`config.mk`:
```
export PLATFORM = ihp-sg13g2
export DESIGN_NAME = muldiv_unit_flat
export DESIGN_NICKNAME = d
export VERILOG_FILES = /design/src/rtl/muldiv_unit_if.sv /design/src/rtl/muldiv_unit.sv /design/src/flat_wrapper.sv
export SDC_FILE = /design/constraint.sdc
export NUM_CORES = 1
export LEC_CHECK = 0
export ABC_CLOCK_PERIOD_IN_PS = 4500
export BUFFER_PORTS_ARGS = -buffer_cell sg13g2_buf_2
export CAP_MARGIN = 25
export CORE_MARGIN = 30
export CORE_UTILIZATION = 31
export DETAILED_ROUTE_END_ITERATION = 12
export GPL_TIMING_DRIVEN = 0
export MAX_ROUTING_LAYER = Metal4
export PLACE_DENSITY = 0.5
export SLEW_MARGIN = 25
export SYNTH_ARGS = -nofsm -noshare
export SYNTH_HDL_FRONTEND = slang
export SYNTH_SLANG_ARGS = --single-unit
```
`constraint.sdc`:
```
create_clock -name clk -period 4.5 [get_ports clk]
set_clock_uncertainty 0.2 [all_clocks]
set_input_delay 0.9 -clock clk [delete_from_list [all_inputs] [get_ports clk]]
set_output_delay 0.9 -clock clk [all_outputs]
set_load 0.02 [all_outputs]
```
`src/rtl/muldiv_unit_if.sv`:
```
// Request/response bundle between the EX-stage issue logic and the
// iterative multiply/divide unit.
//   master: start, op, operandA, operandB, mtHiWrite, mtLoWrite, mtData (out)
//           busy, done, divByZero, hi, lo (in)
//   slave : mirror image of master
interface muldiv_unit_if #(
    parameter int unsigned WIDTH = 32
);
    logic             start;
    logic [1:0]       op;
    logic [WIDTH-1:0] operandA;
    logic [WIDTH-1:0] operandB;
    logic             mtHiWrite;
    logic             mtLoWrite;
    logic [WIDTH-1:0] mtData;
    logic             busy;
    logic             done;
    logic             divByZero;
    logic [WIDTH-1:0] hi;
    logic [WIDTH-1:0] lo;

    modport master (
        output start, op, operandA, operandB, mtHiWrite, mtLoWrite, mtData,
        input  busy, done, divByZero, hi, lo
    );

    modport slave (
        input  start, op, operandA, operandB, mtHiWrite, mtLoWrite, mtData,
        output busy, done, divByZero, hi, lo
    );
endinterface

```
`src/rtl/muldiv_unit.sv`:
```
// Iterative MULT/MULTU/DIV/DIVU unit writing the HI/LO pair, with MTHI/MTLO.
// One operand bit is processed per clock; busy stalls dependent instructions.
// Ports:
//   clk   : rising-edge clock
//   reset : asynchronous, active-high reset
//   bus   : muldiv_unit_if.slave (start/op/operands/MT strobes in,
//           busy/done/divByZero/hi/lo out)
// Optional build macro MULDIV_DIV_EN: when defined, the restoring divider and
// DIV state are built; otherwise DIV/DIVU only pulse done with HI/LO unchanged.
module muldiv_unit #(
    parameter int unsigned WIDTH = 32,
    parameter int unsigned CNT_W = 6
) (
    input  logic         clk,
    input  logic         reset,
    muldiv_unit_if.slave bus
);
    localparam int unsigned PW = 2 * WIDTH;

`ifdef MULDIV_DIV_EN
    typedef enum logic [1:0] {IDLE, MUL, DIV, FIN} state_t;
`else
    typedef enum logic [1:0] {IDLE, MUL, FIN} state_t;
`endif

    state_t           state;
    logic [WIDTH-1:0] mcand;      // multiplicand, or divisor magnitude
    logic [PW-1:0]    acc;        // mul: {partial sum, multiplier}; div: {remainder, quotient}
    logic [CNT_W-1:0] counter;
    logic             neg_q;      // negate product / quotient at FIN
    logic             wr_en;      // FIN writes HI/LO
    logic             busy_q;
    logic             done_q;
    logic [WIDTH-1:0] hi_q;
    logic [WIDTH-1:0] lo_q;

    // Operand magnitudes; unsigned ops never see a negative sign.
    logic             sgn;
    logic             a_neg;
    logic             b_neg;
    logic [WIDTH-1:0] abs_a;
    logic [WIDTH-1:0] abs_b;

    assign sgn   = ~bus.op[0];
    assign a_neg = sgn & bus.operandA[WIDTH-1];
    assign b_neg = sgn & bus.operandB[WIDTH-1];
    assign abs_a = a_neg ? -bus.operandA : bus.operandA;
    assign abs_b = b_neg ? -bus.operandB : bus.operandB;

    // Shift-add step: conditionally add multiplicand into the upper half, shift right.
    logic [WIDTH:0]  mul_sum;
    logic [PW-1:0]   mul_next;
    logic [PW-1:0]   prod_res;

    always_comb begin
        mul_sum  = {1'b0, acc[PW-1:WIDTH]} + (acc[0] ? {1'b0, mcand} : '0);
        mul_next = {mul_sum, acc[WIDTH-1:1]};
        prod_res = neg_q ? -acc : acc;
    end

`ifdef MULDIV_DIV_EN
    logic             neg_r;      // remainder follows dividend sign
    logic             is_div;
    logic             dbz_pend;
    logic             dbz_q;
    logic [WIDTH:0]   rem_sh;
    logic [WIDTH:0]   rem_diff;
    logic [PW-1:0]    div_next;
    logic [WIDTH-1:0] quo_res;
    logic [WIDTH-1:0] rem_res;

    // Restoring step: shift next dividend bit into remainder, subtract if it fits.
    // The remainder stays below the divisor, so only the shifted value needs a carry bit.
    always_comb begin
        rem_sh   = {acc[PW-1:WIDTH], acc[WIDTH-1]};
        rem_diff = rem_sh - {1'b0, mcand};
        if (rem_diff[WIDTH]) begin
            div_next = {rem_sh[WIDTH-1:0], acc[WIDTH-2:0], 1'b0};
        end else begin
            div_next = {rem_diff[WIDTH-1:0], acc[WIDTH-2:0], 1'b1};
        end
        quo_res = neg_q ? -acc[WIDTH-1:0]  : acc[WIDTH-1:0];
        rem_res = neg_r ? -acc[PW-1:WIDTH] : acc[PW-1:WIDTH];
    end

    assign bus.divByZero = dbz_q;
`else
    assign bus.divByZero = 1'b0;
`endif

    assign bus.busy = busy_q;
    assign bus.done = done_q;
    assign bus.hi   = hi_q;
    assign bus.lo   = lo_q;

    // Control FSM and datapath registers.
    always_ff @(posedge clk or posedge reset) begin
        if (reset) begin
            state    <= IDLE;
            mcand    <= '0;
            acc      <= '0;
            counter  <= '0;
            neg_q    <= 1'b0;
            wr_en    <= 1'b0;
            busy_q   <= 1'b0;
            done_q   <= 1'b0;
            hi_q     <= '0;
            lo_q     <= '0;
`ifdef MULDIV_DIV_EN
            neg_r    <= 1'b0;
            is_div   <= 1'b0;
            dbz_pend <= 1'b0;
            dbz_q    <= 1'b0;
`endif
        end else begin
            done_q <= 1'b0;
`ifdef MULDIV_DIV_EN
            dbz_q  <= 1'b0;
`endif
            case (state)
                IDLE: begin
                    if (bus.start) begin
                        counter <= CNT_W'(WIDTH);
                        wr_en   <= 1'b1;
                        neg_q   <= a_neg ^ b_neg;
                        if (!bus.op[1]) begin
                            mcand  <= abs_a;
                            acc    <= {{WIDTH{1'b0}}, abs_b};
                            busy_q <= 1'b1;
                            state  <= MUL;
`ifdef MULDIV_DIV_EN
                            is_div   <= 1'b0;
                            dbz_pend <= 1'b0;
                        end else if (bus.operandB == '0) begin
                            // Preload the raw result and let FIN write it unsigned.
                            acc      <= {bus.operandA, {WIDTH{1'b1}}};
                            neg_q    <= 1'b0;
                            neg_r    <= 1'b0;
                            is_div   <= 1'b0;
                            dbz_pend <= 1'b1;
                            busy_q   <= 1'b1;
                            state    <= FIN;
                        end else begin
                            mcand    <= abs_b;
                            acc      <= {{WIDTH{1'b0}}, abs_a};
                            neg_r    <= a_neg;
                            is_div   <= 1'b1;
                            dbz_pend <= 1'b0;
                            busy_q   <= 1'b1;
                            state    <= DIV;
                        end
`else
                        end else begin
                            // No divider: complete immediately without touching HI/LO.
                            wr_en <= 1'b0;
                            state <= FIN;
                        end
`endif
                    end else begin
                        if (bus.mtHiWrite) hi_q <= bus.mtData;
                        if (bus.mtLoWrite) lo_q <= bus.mtData;
                    end
                end
                MUL: begin
                    acc     <= mul_next;
                    counter <= counter - CNT_W'(1);
                    if (counter == CNT_W'(1)) state <= FIN;
                end
`ifdef MULDIV_DIV_EN
                DIV: begin
                    acc     <= div_next;
                    counter <= counter - CNT_W'(1);
                    if (counter == CNT_W'(1)) state <= FIN;
                end
`endif
                FIN: begin
                    if (wr_en) begin
`ifdef MULDIV_DIV_EN
                        if (is_div) begin
                            hi_q <= rem_res;
                            lo_q <= quo_res;
                        end else begin
                            hi_q <= prod_res[PW-1:WIDTH];
                            lo_q <= prod_res[WIDTH-1:0];
                        end
                        dbz_q <= dbz_pend;
`else
                        hi_q <= prod_res[PW-1:WIDTH];
                        lo_q <= prod_res[WIDTH-1:0];
`endif
                    end
                    busy_q <= 1'b0;
                    done_q <= 1'b1;
                    state  <= IDLE;
                end
                default: state <= IDLE;
            endcase
        end
    end
endmodule

```
`src/flat_wrapper.sv`:
```
// flat-port wrapper written by rule: the top's interface ports become plain ports
module muldiv_unit_flat 
#(
    parameter int unsigned WIDTH = 32,
    parameter int unsigned CNT_W = 6
)
  (clk, reset, bus_start, bus_op, bus_operandA, bus_operandB, bus_mtHiWrite, bus_mtLoWrite, bus_mtData, bus_busy, bus_done, bus_divByZero, bus_hi, bus_lo);
  muldiv_unit_if #(.WIDTH(WIDTH)) bus_i ();
  input  logic clk;
  input  logic reset;
  input wire logic [$bits(bus_i.start)-1:0] bus_start;
  input wire logic [$bits(bus_i.op)-1:0] bus_op;
  input wire logic [$bits(bus_i.operandA)-1:0] bus_operandA;
  input wire logic [$bits(bus_i.operandB)-1:0] bus_operandB;
  input wire logic [$bits(bus_i.mtHiWrite)-1:0] bus_mtHiWrite;
  input wire logic [$bits(bus_i.mtLoWrite)-1:0] bus_mtLoWrite;
  input wire logic [$bits(bus_i.mtData)-1:0] bus_mtData;
  output wire logic [$bits(bus_i.busy)-1:0] bus_busy;
  output wire logic [$bits(bus_i.done)-1:0] bus_done;
  output wire logic [$bits(bus_i.divByZero)-1:0] bus_divByZero;
  output wire logic [$bits(bus_i.hi)-1:0] bus_hi;
  output wire logic [$bits(bus_i.lo)-1:0] bus_lo;
  assign bus_i.start = bus_start;
  assign bus_i.op = bus_op;
  assign bus_i.operandA = bus_operandA;
  assign bus_i.operandB = bus_operandB;
  assign bus_i.mtHiWrite = bus_mtHiWrite;
  assign bus_i.mtLoWrite = bus_mtLoWrite;
  assign bus_i.mtData = bus_mtData;
  assign bus_busy = bus_i.busy;
  assign bus_done = bus_i.done;
  assign bus_divByZero = bus_i.divByZero;
  assign bus_hi = bus_i.hi;
  assign bus_lo = bus_i.lo;
  muldiv_unit #(.WIDTH(WIDTH), .CNT_W(CNT_W)) u_core (.clk(clk), .reset(reset), .bus(bus_i));
endmodule
```
==> out/qor.yml, run 1 <==
period_minus_slack_ns: 4.16
crit_arrival_ns: 4.20
nNetsFinal: 2182
grt_max_degree: 17
synthSimpleGateAreaFrac: 0.230
grt_pass1_vias: 13562
synth-xor-area-share: 0.114
syn_nets: 1840
dr_total_vias: 13379
antenna_cells: 0
p_clk_frac: 0.180
hold_viol: 0
cts_root_buf: "buf_8"
power.leakage_nw: 3080
clkTransAtPathRegs_ns: 0.03
gp_congestion: 0.694
fin_util: 0.367
r2r_slack_ns: 0.34
syn-mean-instance-area_sq_um: 13.5
p_int_w: 0.00564
synth_top_cell_area_share: 0.360
synthTopCellsByArea: "dfrbpq_1, o21ai_1, nand2_1"
grt_pass1_wl_mm: 107
setup_viol: 0
hold_buffers: 0
clockBufferDepth: 3
power.share.combinational: 0.463
post_drt_wl_per_cell_um: 36.0
violations: "max-fanout violations"
switching_share: 0.379
critPathMaxFanout: 8
ys_seq_area_frac: 0.360
coreArea_sq_mm: 0.0746
cts_tree: "done"
clk_latency_ns: 0.40
hpwl_mm: 62.2
ys_types: 33
synth_comb_area_leader: "simple AND/OR/NAND/NOR gates"
grt_antenna_before_repair: 0
pin_count: 170
critPathRequiredTime_ns: 4.54
power_density_mw_per_mm2: 332
cp-end-kind: "register"
status: "finished with violations"
power_w: 0.00908
max_freq_mhz: 241
die_y_um: 335
rows: 72
start_kind: "register"
drv_fanout: 1
drtPass1Iterations: 5
worstMarginPinSlew_ns: 0.399
syn_to_final_growth_pct: 17.0
drive_gt1_frac: 0.118
slew_violations: 0
synth_compound_area_frac: 0.177
grt_overflow_total: 0
ys_seq_elements: 172
yosysTopAreaCell: "dfrbpq_1"
hold_class: "reg -> reg"
ir_worst_vdd_mv: 8.08
grt_use_total: 0.119
slew_headroom: 0.841
path_class: "reg -> reg"
fin_crit_sh: 0.924
htreeDepth: 5
synth_most_common_cell: "o21ai_1"
drv_cap: 0
die_w_um: 335
placement.io_buffers: 158
synth_mux_area_frac: 0.0326
postRouteAntennaNets: 0
wl_mm: 75.3
start_util: 0.314
cts_made_buffers: 49
rsz0062_at_grt: "no"
synthTopCellsByCount: "o21ai_1, nand2_1, buf_1, nor2_1, dfrbpq_1"
yosys_most_used_dff: "dfrbpq_1"
drtIter0Drc: 774
syn-cell-area_sq_mm: 0.0234
tap_cells: 0
pwr-share-seq: 0.357
clock_sinks: 172
post-route-drc-count: 0
viasPerCell: 6.40
dieArea_sq_mm: 0.112
p_switching_w: 0.00344
ys_warn_count: 1
syn_inst: 1737
-- area by class of cell --
type	instances	area, sq um
fillers	4900	47200
inverters	55	299
plain buffers	222	1700
multi-input cells	1287	13000
clock buffers	49	1500
clock inverters	12	65.3
flip-flops and latches	172	8430
repair buffers	291	2400
tie cells	1	7.26
-- power by group through the flow --
stage | combinational (W) | clock, W | sequential (W)
after floorplan | 0.00251 | 0 | 0.00338
after global placement | 0.00393 | 0 | 0.00328
after detailed placement | 0.00417 | 0 | 0.00326
after CTS | 0.00419 | 0.00165 | 0.00324
after global routing | 0.00462 | 0.00172 | 0.00328
final | 0.00420 | 0.00164 | 0.00324
-- cell families (layout without fill, tap and decap cells) --
group,after synthesis,after routing
AOI/OAI and AO/OA,424,424
buffers and inverters,277,629
DFF,172,172
xor gates and xnor gates,184,184
other,1,1
muxes,42,42
and+or+nand+nor,637,637
-- per-stage QoR --
stage	hold slack [ns]	std cells	cell area, sq um	setup TNS [ns]	setup slack [ns]
finish	0.0862	2089	27400	0	0.343
global route	0.0951	2089	27400	0	0.0988
CTS	0.0863	2089	27400	0	0.0973
detailed placement	0.0777	2028	25800	0	0.119
global placement	0.0760	1895	24800	-201.70	-1.27
floorplan	0.0625	1737	23400	0	0.269
-- layer usage --
metal / share of wire / wire, um / global-route usage
Metal2: 0.47 / 35500 / 0.192
Metal3: 0.49 / 36900 / 0.152
Metal4: 0.039 / 2920 / 0.00365
Metal5: 0 / 0 / -
-- worst max-delay path, cell delays in order (launching register included) --
cell,delay (ns)
dfrbpq_1,0.17
buf_2,0.10
buf_4,0.11
buf_1,0.21
buf_4,0.17
buf_1,0.26
buf_8,0.15
buf_1,0.25
buf_4,0.20
buf_1,0.24
buf_1,0.18
buf_2,0.18
buf_1,0.15
buf_1,0.26
buf_1,0.25
buf_2,0.21
buf_1,0.16
buf_2,0.19
a22oi_1,0.12
xnor2_1,0.12
o21ai_1,0.09
-- timing repair --
item | in CTS | in global routing
endpoints found under the setup margin | 0 | 6
setup buffers | 0 | 0
gates resized for setup | 0 | 3
-- worst paths after layout --
check                                 start  depth (start not counted)               end
min in group asynchronous             reset                          4    u_core.acc[62]
max in group asynchronous             reset                          7    u_core.acc[20]
setup reg to reg              u_core.acc[0]                         20    u_core.acc[48]
hold / removal             u_core.bus.lo[0]                          2  u_core.bus.lo[0]
setup / recovery              u_core.acc[0]                         20    u_core.acc[48]
hold reg to reg            u_core.bus.lo[0]                          2  u_core.bus.lo[0]
-- registers in the layout, indices dropped and copies added, names as in the netlist --
register and cells:
u_core.acc 64, u_core.bus.busy 1, u_core.bus.done 1, u_core.bus.hi 32, u_core.bus.lo 32, u_core.counter 6, u_core.mcand 32, u_core.neg_q 1
u_core.state 2, u_core.wr_en 1
-- cells in the final DEF (no fill, tap or decap) --
cell	instances
tielo	1
or2_1	27
xor2_1	86
buf_4	5
and4_1	2
nor2b_1	19
a21o_1	24
a221oi_1	29
or4_1	12
nor3_1	43
or3_1	10
nand2b_1	24
nor4_2	6
nand3b_1	7
buf_16	16
inv_1	67
buf_1	325
mux2_1	42
buf_8	34
nand2_2	2
and3_1	10
nor2_2	1
buf_2	182
o21ai_1	215
nand4_1	14
dfrbpq_1	172
nor4_1	19
and2_1	25
xnor2_1	98
nand2_1	204
nor2_1	183
a21oi_1	125
nand3_1	29
a22oi_1	31
Power figures use the tool's default switching activity.
==> run 2, diff against run 1 <==
BUFFER_PORTS_ARGS = default   (was -buffer_cell sg13g2_buf_2)
DONT_BUFFER_PORTS = 1   (was default)
PLACE_DENSITY = 0.46   (was 0.5)
==> run 2 against run 1 <==
Against the previous run: the flow still finishes with violations (max-fanout violations); final area down 5.2%; utilization fell by 1.9 points; critical endpoint unchanged; non-clock buffer count is 158 lower; largest power group unchanged; clock power about the same; die area unchanged; sequential share of layout area rose by 1.7 points; largest cell class unchanged; maximum frequency down 0.62%.
==> out/qor.yml, run 2 (same netlist as run 1, synthesis figures left out) <==
power_w: 0.00887
crit_arrival_ns: 4.23
dr_total_vias: 12759
cp-end-kind: "register"
cts_root_buf: "buf_8"
gp_congestion: 0.675
seqCellArea_sq_mm: 0.00843
coreArea_sq_mm: 0.0746
postRouteAntennaNets: 0
grt_pass1_vias: 12993
cts_tree: "done"
drtPass1Iterations: 5
rows: 72
pin_count: 170
clk_latency_ns: 0.38
dpl_cell_area_sq_mm: 0.0244
tap_cells: 0
grt_antenna_before_repair: 0
drive_gt1_frac: 0.0451
placement.io_buffers: 0
rsz0062_at_grt: "no"
nNetsFinal: 2024
hold_class: "reg -> reg"
drv_fanout: 1
p_int_w: 0.00548
die_w_um: 335
grt-busiest-layer: "Metal2"
ir_worst_vdd_mv: 4.60
dieArea_sq_mm: 0.112
grt_pass1_wl_mm: 107
status: "finished with violations"
clockBufferDepth: 3
hold_viol: 0
pwr-share-seq: 0.393
viasPerCell: 6.61
clock_sinks: 172
htreeDepth: 5
worstMarginPinSlew_ns: 0.412
path_class: "reg -> reg"
largest_reg_flops: 64
final_common_cell: "buf_1"
critPathRequiredTime_ns: 4.55
critPathMaxFanout: 8
power_density_mw_per_mm2: 342
power.share.combinational: 0.422
hpwl_mm: 63.2
grt_use_total: 0.120
wl_mm: 75.8
start_kind: "register"
power.leakage_nw: 3140
setup_viol: 0
post-route-drc-count: 0
final.fill_count: 5004
top_register: "u_core.acc"
start_util: 0.314
hold_buffers: 0
slew_violations: 0
post_drt_wl_per_cell_um: 39.2
antenna_cells: 0
slew_headroom: 0.836
cts_made_buffers: 49
multi_input_area_sq_mm: 0.0130
max_freq_mhz: 239
p_clk_frac: 0.185
grtUsagemetal3: 0.151
layout_common_cells: "buf_1, o21ai_1, nand2_1"
period_minus_slack_ns: 4.18
switching_share: 0.382
dp_slack_ns: 0.0688
metal2_usage: 0.198
drtIter0Drc: 836
global_route.usage.metal4: 0.00286
drv_cap: 0
fin_ws_ns: 0.318
violations: "max-fanout violations"
die_y_um: 335
p_switching_w: 0.00339
clkTransAtPathRegs_ns: 0.03
syn_to_final_growth_pct: 10.8
fin_crit_sh: 0.929
final_cell_area_sq_mm: 0.0259
grt_max_degree: 17
grt_overflow_total: 0
==> run 2: changes by cell type in the layout (fill, tap and decap cells not counted), sizes merged <==
cell  before  now
buf      562  404
==> run 2: layer usage <==
layer   part of all wire  routed length [um]
Metal2              0.48               36500
Metal3              0.48               36400
Metal4             0.038                2860
Metal5                 0                   0
==> run 2: power groups by stage <==
| stage | Combinational, W | Clock (W) | Sequential [W] |
|---|---|---|---|
| 2_1_floorplan | 0.00251 | 0 | 0.00338 |
| 3_3_place_gp | 0.00348 | 0 | 0.00356 |
| 3_5_place_dp | 0.00372 | 0 | 0.00353 |
| 4_1_cts | 0.00373 | 0.00165 | 0.00351 |
| 5_1_grt | 0.00415 | 0.00172 | 0.00355 |
| 6_report | 0.00375 | 0.00164 | 0.00349 |
==> run 2: worst paths after layout <==
kind | startpoint | endpoint | slack, ns | depth (start not counted)
worst max-delay path | u_core.acc[0] | u_core.acc[48] | 0.32 | 20
min in group asynchronous | reset | u_core.acc[63] | 0.88 | 3
worst min-delay path | u_core.acc[15] | u_core.acc[15] | 0.1 | 2
worst min register to register | u_core.acc[15] | u_core.acc[15] | 0.1 | 2
worst max register to register | u_core.acc[0] | u_core.acc[48] | 0.32 | 20
max in group asynchronous | reset | u_core.bus.hi[17] | 2.40 | 6
==> run 2: what timing repair did <==
item,CTS,global route
setup buffers,0,0
resized for setup,0,2
setup endpoints to repair,0,6
==> run 2: final cells by class <==
class                   count  share of cell area
clock inverters            12             0.00252
clock buffers              49              0.0580
multi-input cells        1287               0.500
flip-flops and latches    172               0.325
inverters                  55              0.0115
tie cells                   1            0.000280
repair buffers            133              0.0373
plain buffers             222              0.0656
==> run 2: worst max-delay path, cell delays in order, from the launching register on <==
cell and delay, ns:
dfrbpq_1 0.17, buf_2 0.11, buf_4 0.12, buf_1 0.24
buf_4 0.18, buf_2 0.17, buf_8 0.12, buf_1 0.23
buf_4 0.18, buf_1 0.23, buf_1 0.17, buf_1 0.21
buf_1 0.18, buf_1 0.28, buf_1 0.19, buf_1 0.27
buf_1 0.21, buf_2 0.20, a22oi_1 0.15, xnor2_1 0.13
o21ai_1 0.09
==> run 2: through the flow <==
| step | TNS (ns) | std cells | hold WS [ns] | util |
|---|---|---|---|---|
| 2_1_floorplan | 0 | 1737 | 0.0625 | - |
| 3_3_place_gp | -202.64 | 1737 | 0.0752 | 0.314 |
| 3_5_place_dp | 0 | 1870 | 0.0888 | 0.327 |
| 4_1_cts | 0 | 1931 | 0.0985 | 0.348 |
| 5_1_grt | 0 | 1931 | 0.123 | 0.348 |
| 6_report | 0 | 1931 | 0.0988 | 0.348 |
==> run 3, diff against run 2 <==
CORE_ASPECT_RATIO = 0.7   (was default)
CORE_MARGIN = 22   (was 30)
==> run 3 against run 2 <==
Against the previous run: the flow still finishes with violations (max-fanout violations); final area grew 2.8%; non-clock buffer count unchanged; first-iteration DRC count is 21% lower; global-route usage grew 1.7 points; combinational power is 3% higher; worst hold slack improved by 0.0032 ns; wire length increased by 3.7%; largest cell class unchanged; largest power group unchanged; highest routed layer unchanged.
==> out/qor.yml, run 3 (same netlist as run 1, synthesis figures left out) <==
clockBufferDepth: 3
critPathRequiredTime_ns: 4.46
htreeDepth: 5
pin_count: 170
worstMarginPinSlew_ns: 0.577
status: "finished with violations"
final_common_cell: "buf_1"
dp_slack_ns: 0.0140
cts_tree: "done"
period_minus_slack_ns: 4.17
hold_start: "u_core.acc[15]"
fin_ws_ns: 0.331
power_w: 0.00958
power_density_mw_per_mm2: 359
tns_ns: 0
dr_total_vias: 12571
setup_viol: 0
grt_pass1_vias: 13160
cts_root_buf: "buf_16"
slowest_delay_ns: 0.26
start_kind: "register"
cts_resized: 0
coreArea_sq_mm: 0.0745
worstReg2RegStart: "u_core.acc[0]"
clock_sinks: 172
cp_cell_sequence: "buf_2 > buf_4 > buf_1 > buf_4 > buf_2 > buf_8 > buf_1 > buf_4 > buf_1 > buf_1 > buf_2 > buf_1 > buf_1 > buf_1 > buf_1 > buf_1 > buf_2 > a22oi_1 > xnor2_1 > o21ai_1"
grt_pass1_wl_mm: 110
postRouteAntennaNets: 0
grt_antenna_before_repair: 0
clk_latency_ns: 0.31
drtIter0Drc: 657
cp-startpoint: "u_core.acc[0]"
nNetsFinal: 2024
tap_cells: 0
critPathMaxFanout: 8
gp_congestion: 0.634
grt_overflow_total: 0
top_register: "u_core.acc"
rows: 60
drv_fanout: 1
slew_violations: 0
timing.hold.ws_ns: 0.102
drtPass1Iterations: 5
hold_viol: 0
largest_reg_flops: 64
placement.io_buffers: 0
antenna_cells: 0
max_freq_mhz: 240
cp-end-kind: "register"
viasPerCell: 6.51
rsz0062_at_grt: "no"
die_y_um: 274
crit_arrival_ns: 4.13
wl_mm: 78.5
post_drt_wl_per_cell_um: 40.7
violations: "max-fanout violations"
grt_max_degree: 17
power.leakage_nw: 3120
hold_class: "reg -> reg"
hpwl_mm: 66.0
cts_setup_buffers: 0
fin_crit_sh: 0.926
layout_common_cells: "buf_1, o21ai_1, nand2_1"
ir_worst_vdd_mv: 5.53
start_util: 0.314
slew_headroom: 0.770
path_class: "reg -> reg"
hold_buffers: 0
dieArea_sq_mm: 0.102
cts_made_buffers: 49
syn_to_final_growth_pct: 13.9
die_w_um: 372
drv_cap: 0
crit_top_cell: "buf_1"
cpMaxStageDelayCell: "buf_1"
clkTransAtPathRegs_ns: 0.02
grt_use_total: 0.137
post-route-drc-count: 0
drive_gt1_frac: 0.0456
==> run 3: cell count changes in the layout (fill, tap and decap cells not counted) <==
cell,change
buf_1,-1
buf_16,+33
buf_2,+1
buf_8,-33
==> run 3: worst max-delay path, delay by kind of cell (launching register included) <==
| family | cells | cell delay (ns) |
|---|---|---|
| buffers and inverters | 17 | 3.34 |
| AO/OA/AOI/OAI | 2 | 0.19 |
| flip-flops | 1 | 0.16 |
| XOR/XNOR | 1 | 0.13 |
==> run 3: power by group <==
part / internal (W) / switching [W]
clock: 0.00159 / 0.000653
combinational: 0.00136 / 0.00252
sequential: 0.00306 / 0.000393
==> run 3: per-layer routing <==
layer | part of all wire | wire length [um] | global-route usage | vias up
Metal5 | 0 | 0 | - | -
Metal4 | 0.027 | 2090 | 0.00325 | 0
Metal3 | 0.54 | 42500 | 0.197 | 270
Metal2 | 0.43 | 33900 | 0.195 | 5997
Metal1 | - | - | - | 6304
==> run 3: path summary, 6_finish.rpt <==
path	end	slack (ns)	cells after the start
max	u_core.acc[56]	0.33	20
min	u_core.acc[15]	0.10	2
max reg2reg	u_core.acc[56]	0.33	20
min reg2reg	u_core.acc[15]	0.10	2
max in group asynchronous	u_core.acc[22]	2.29	5
min in group asynchronous	u_core.bus.lo[31]	0.85	2
==> run 3: area by class of cell <==
| class | count | area, sq um |
|---|---|---|
| Fill cell | 4881 | 47800 |
| Multi-Input combinational cell | 1287 | 13000 |
| Sequential cell | 172 | 8430 |
| Clock buffer | 49 | 2220 |
| Buffer | 222 | 1700 |
| Timing Repair Buffer | 133 | 971 |
| Inverter | 55 | 299 |
| Clock inverter | 12 | 65.3 |
| Tie cell | 1 | 7.26 |
==> run 3: metrics by stage <==
step           instance area [sq um]  utilization  instances
2_1_floorplan                  23400            -       1737
3_3_place_gp                   23400        0.314       1737
3_5_place_dp                   24400        0.327       1870
4_1_cts                        26700        0.358       1931
5_1_grt                        26700        0.358       1931
6_report                       26700        0.358       1931
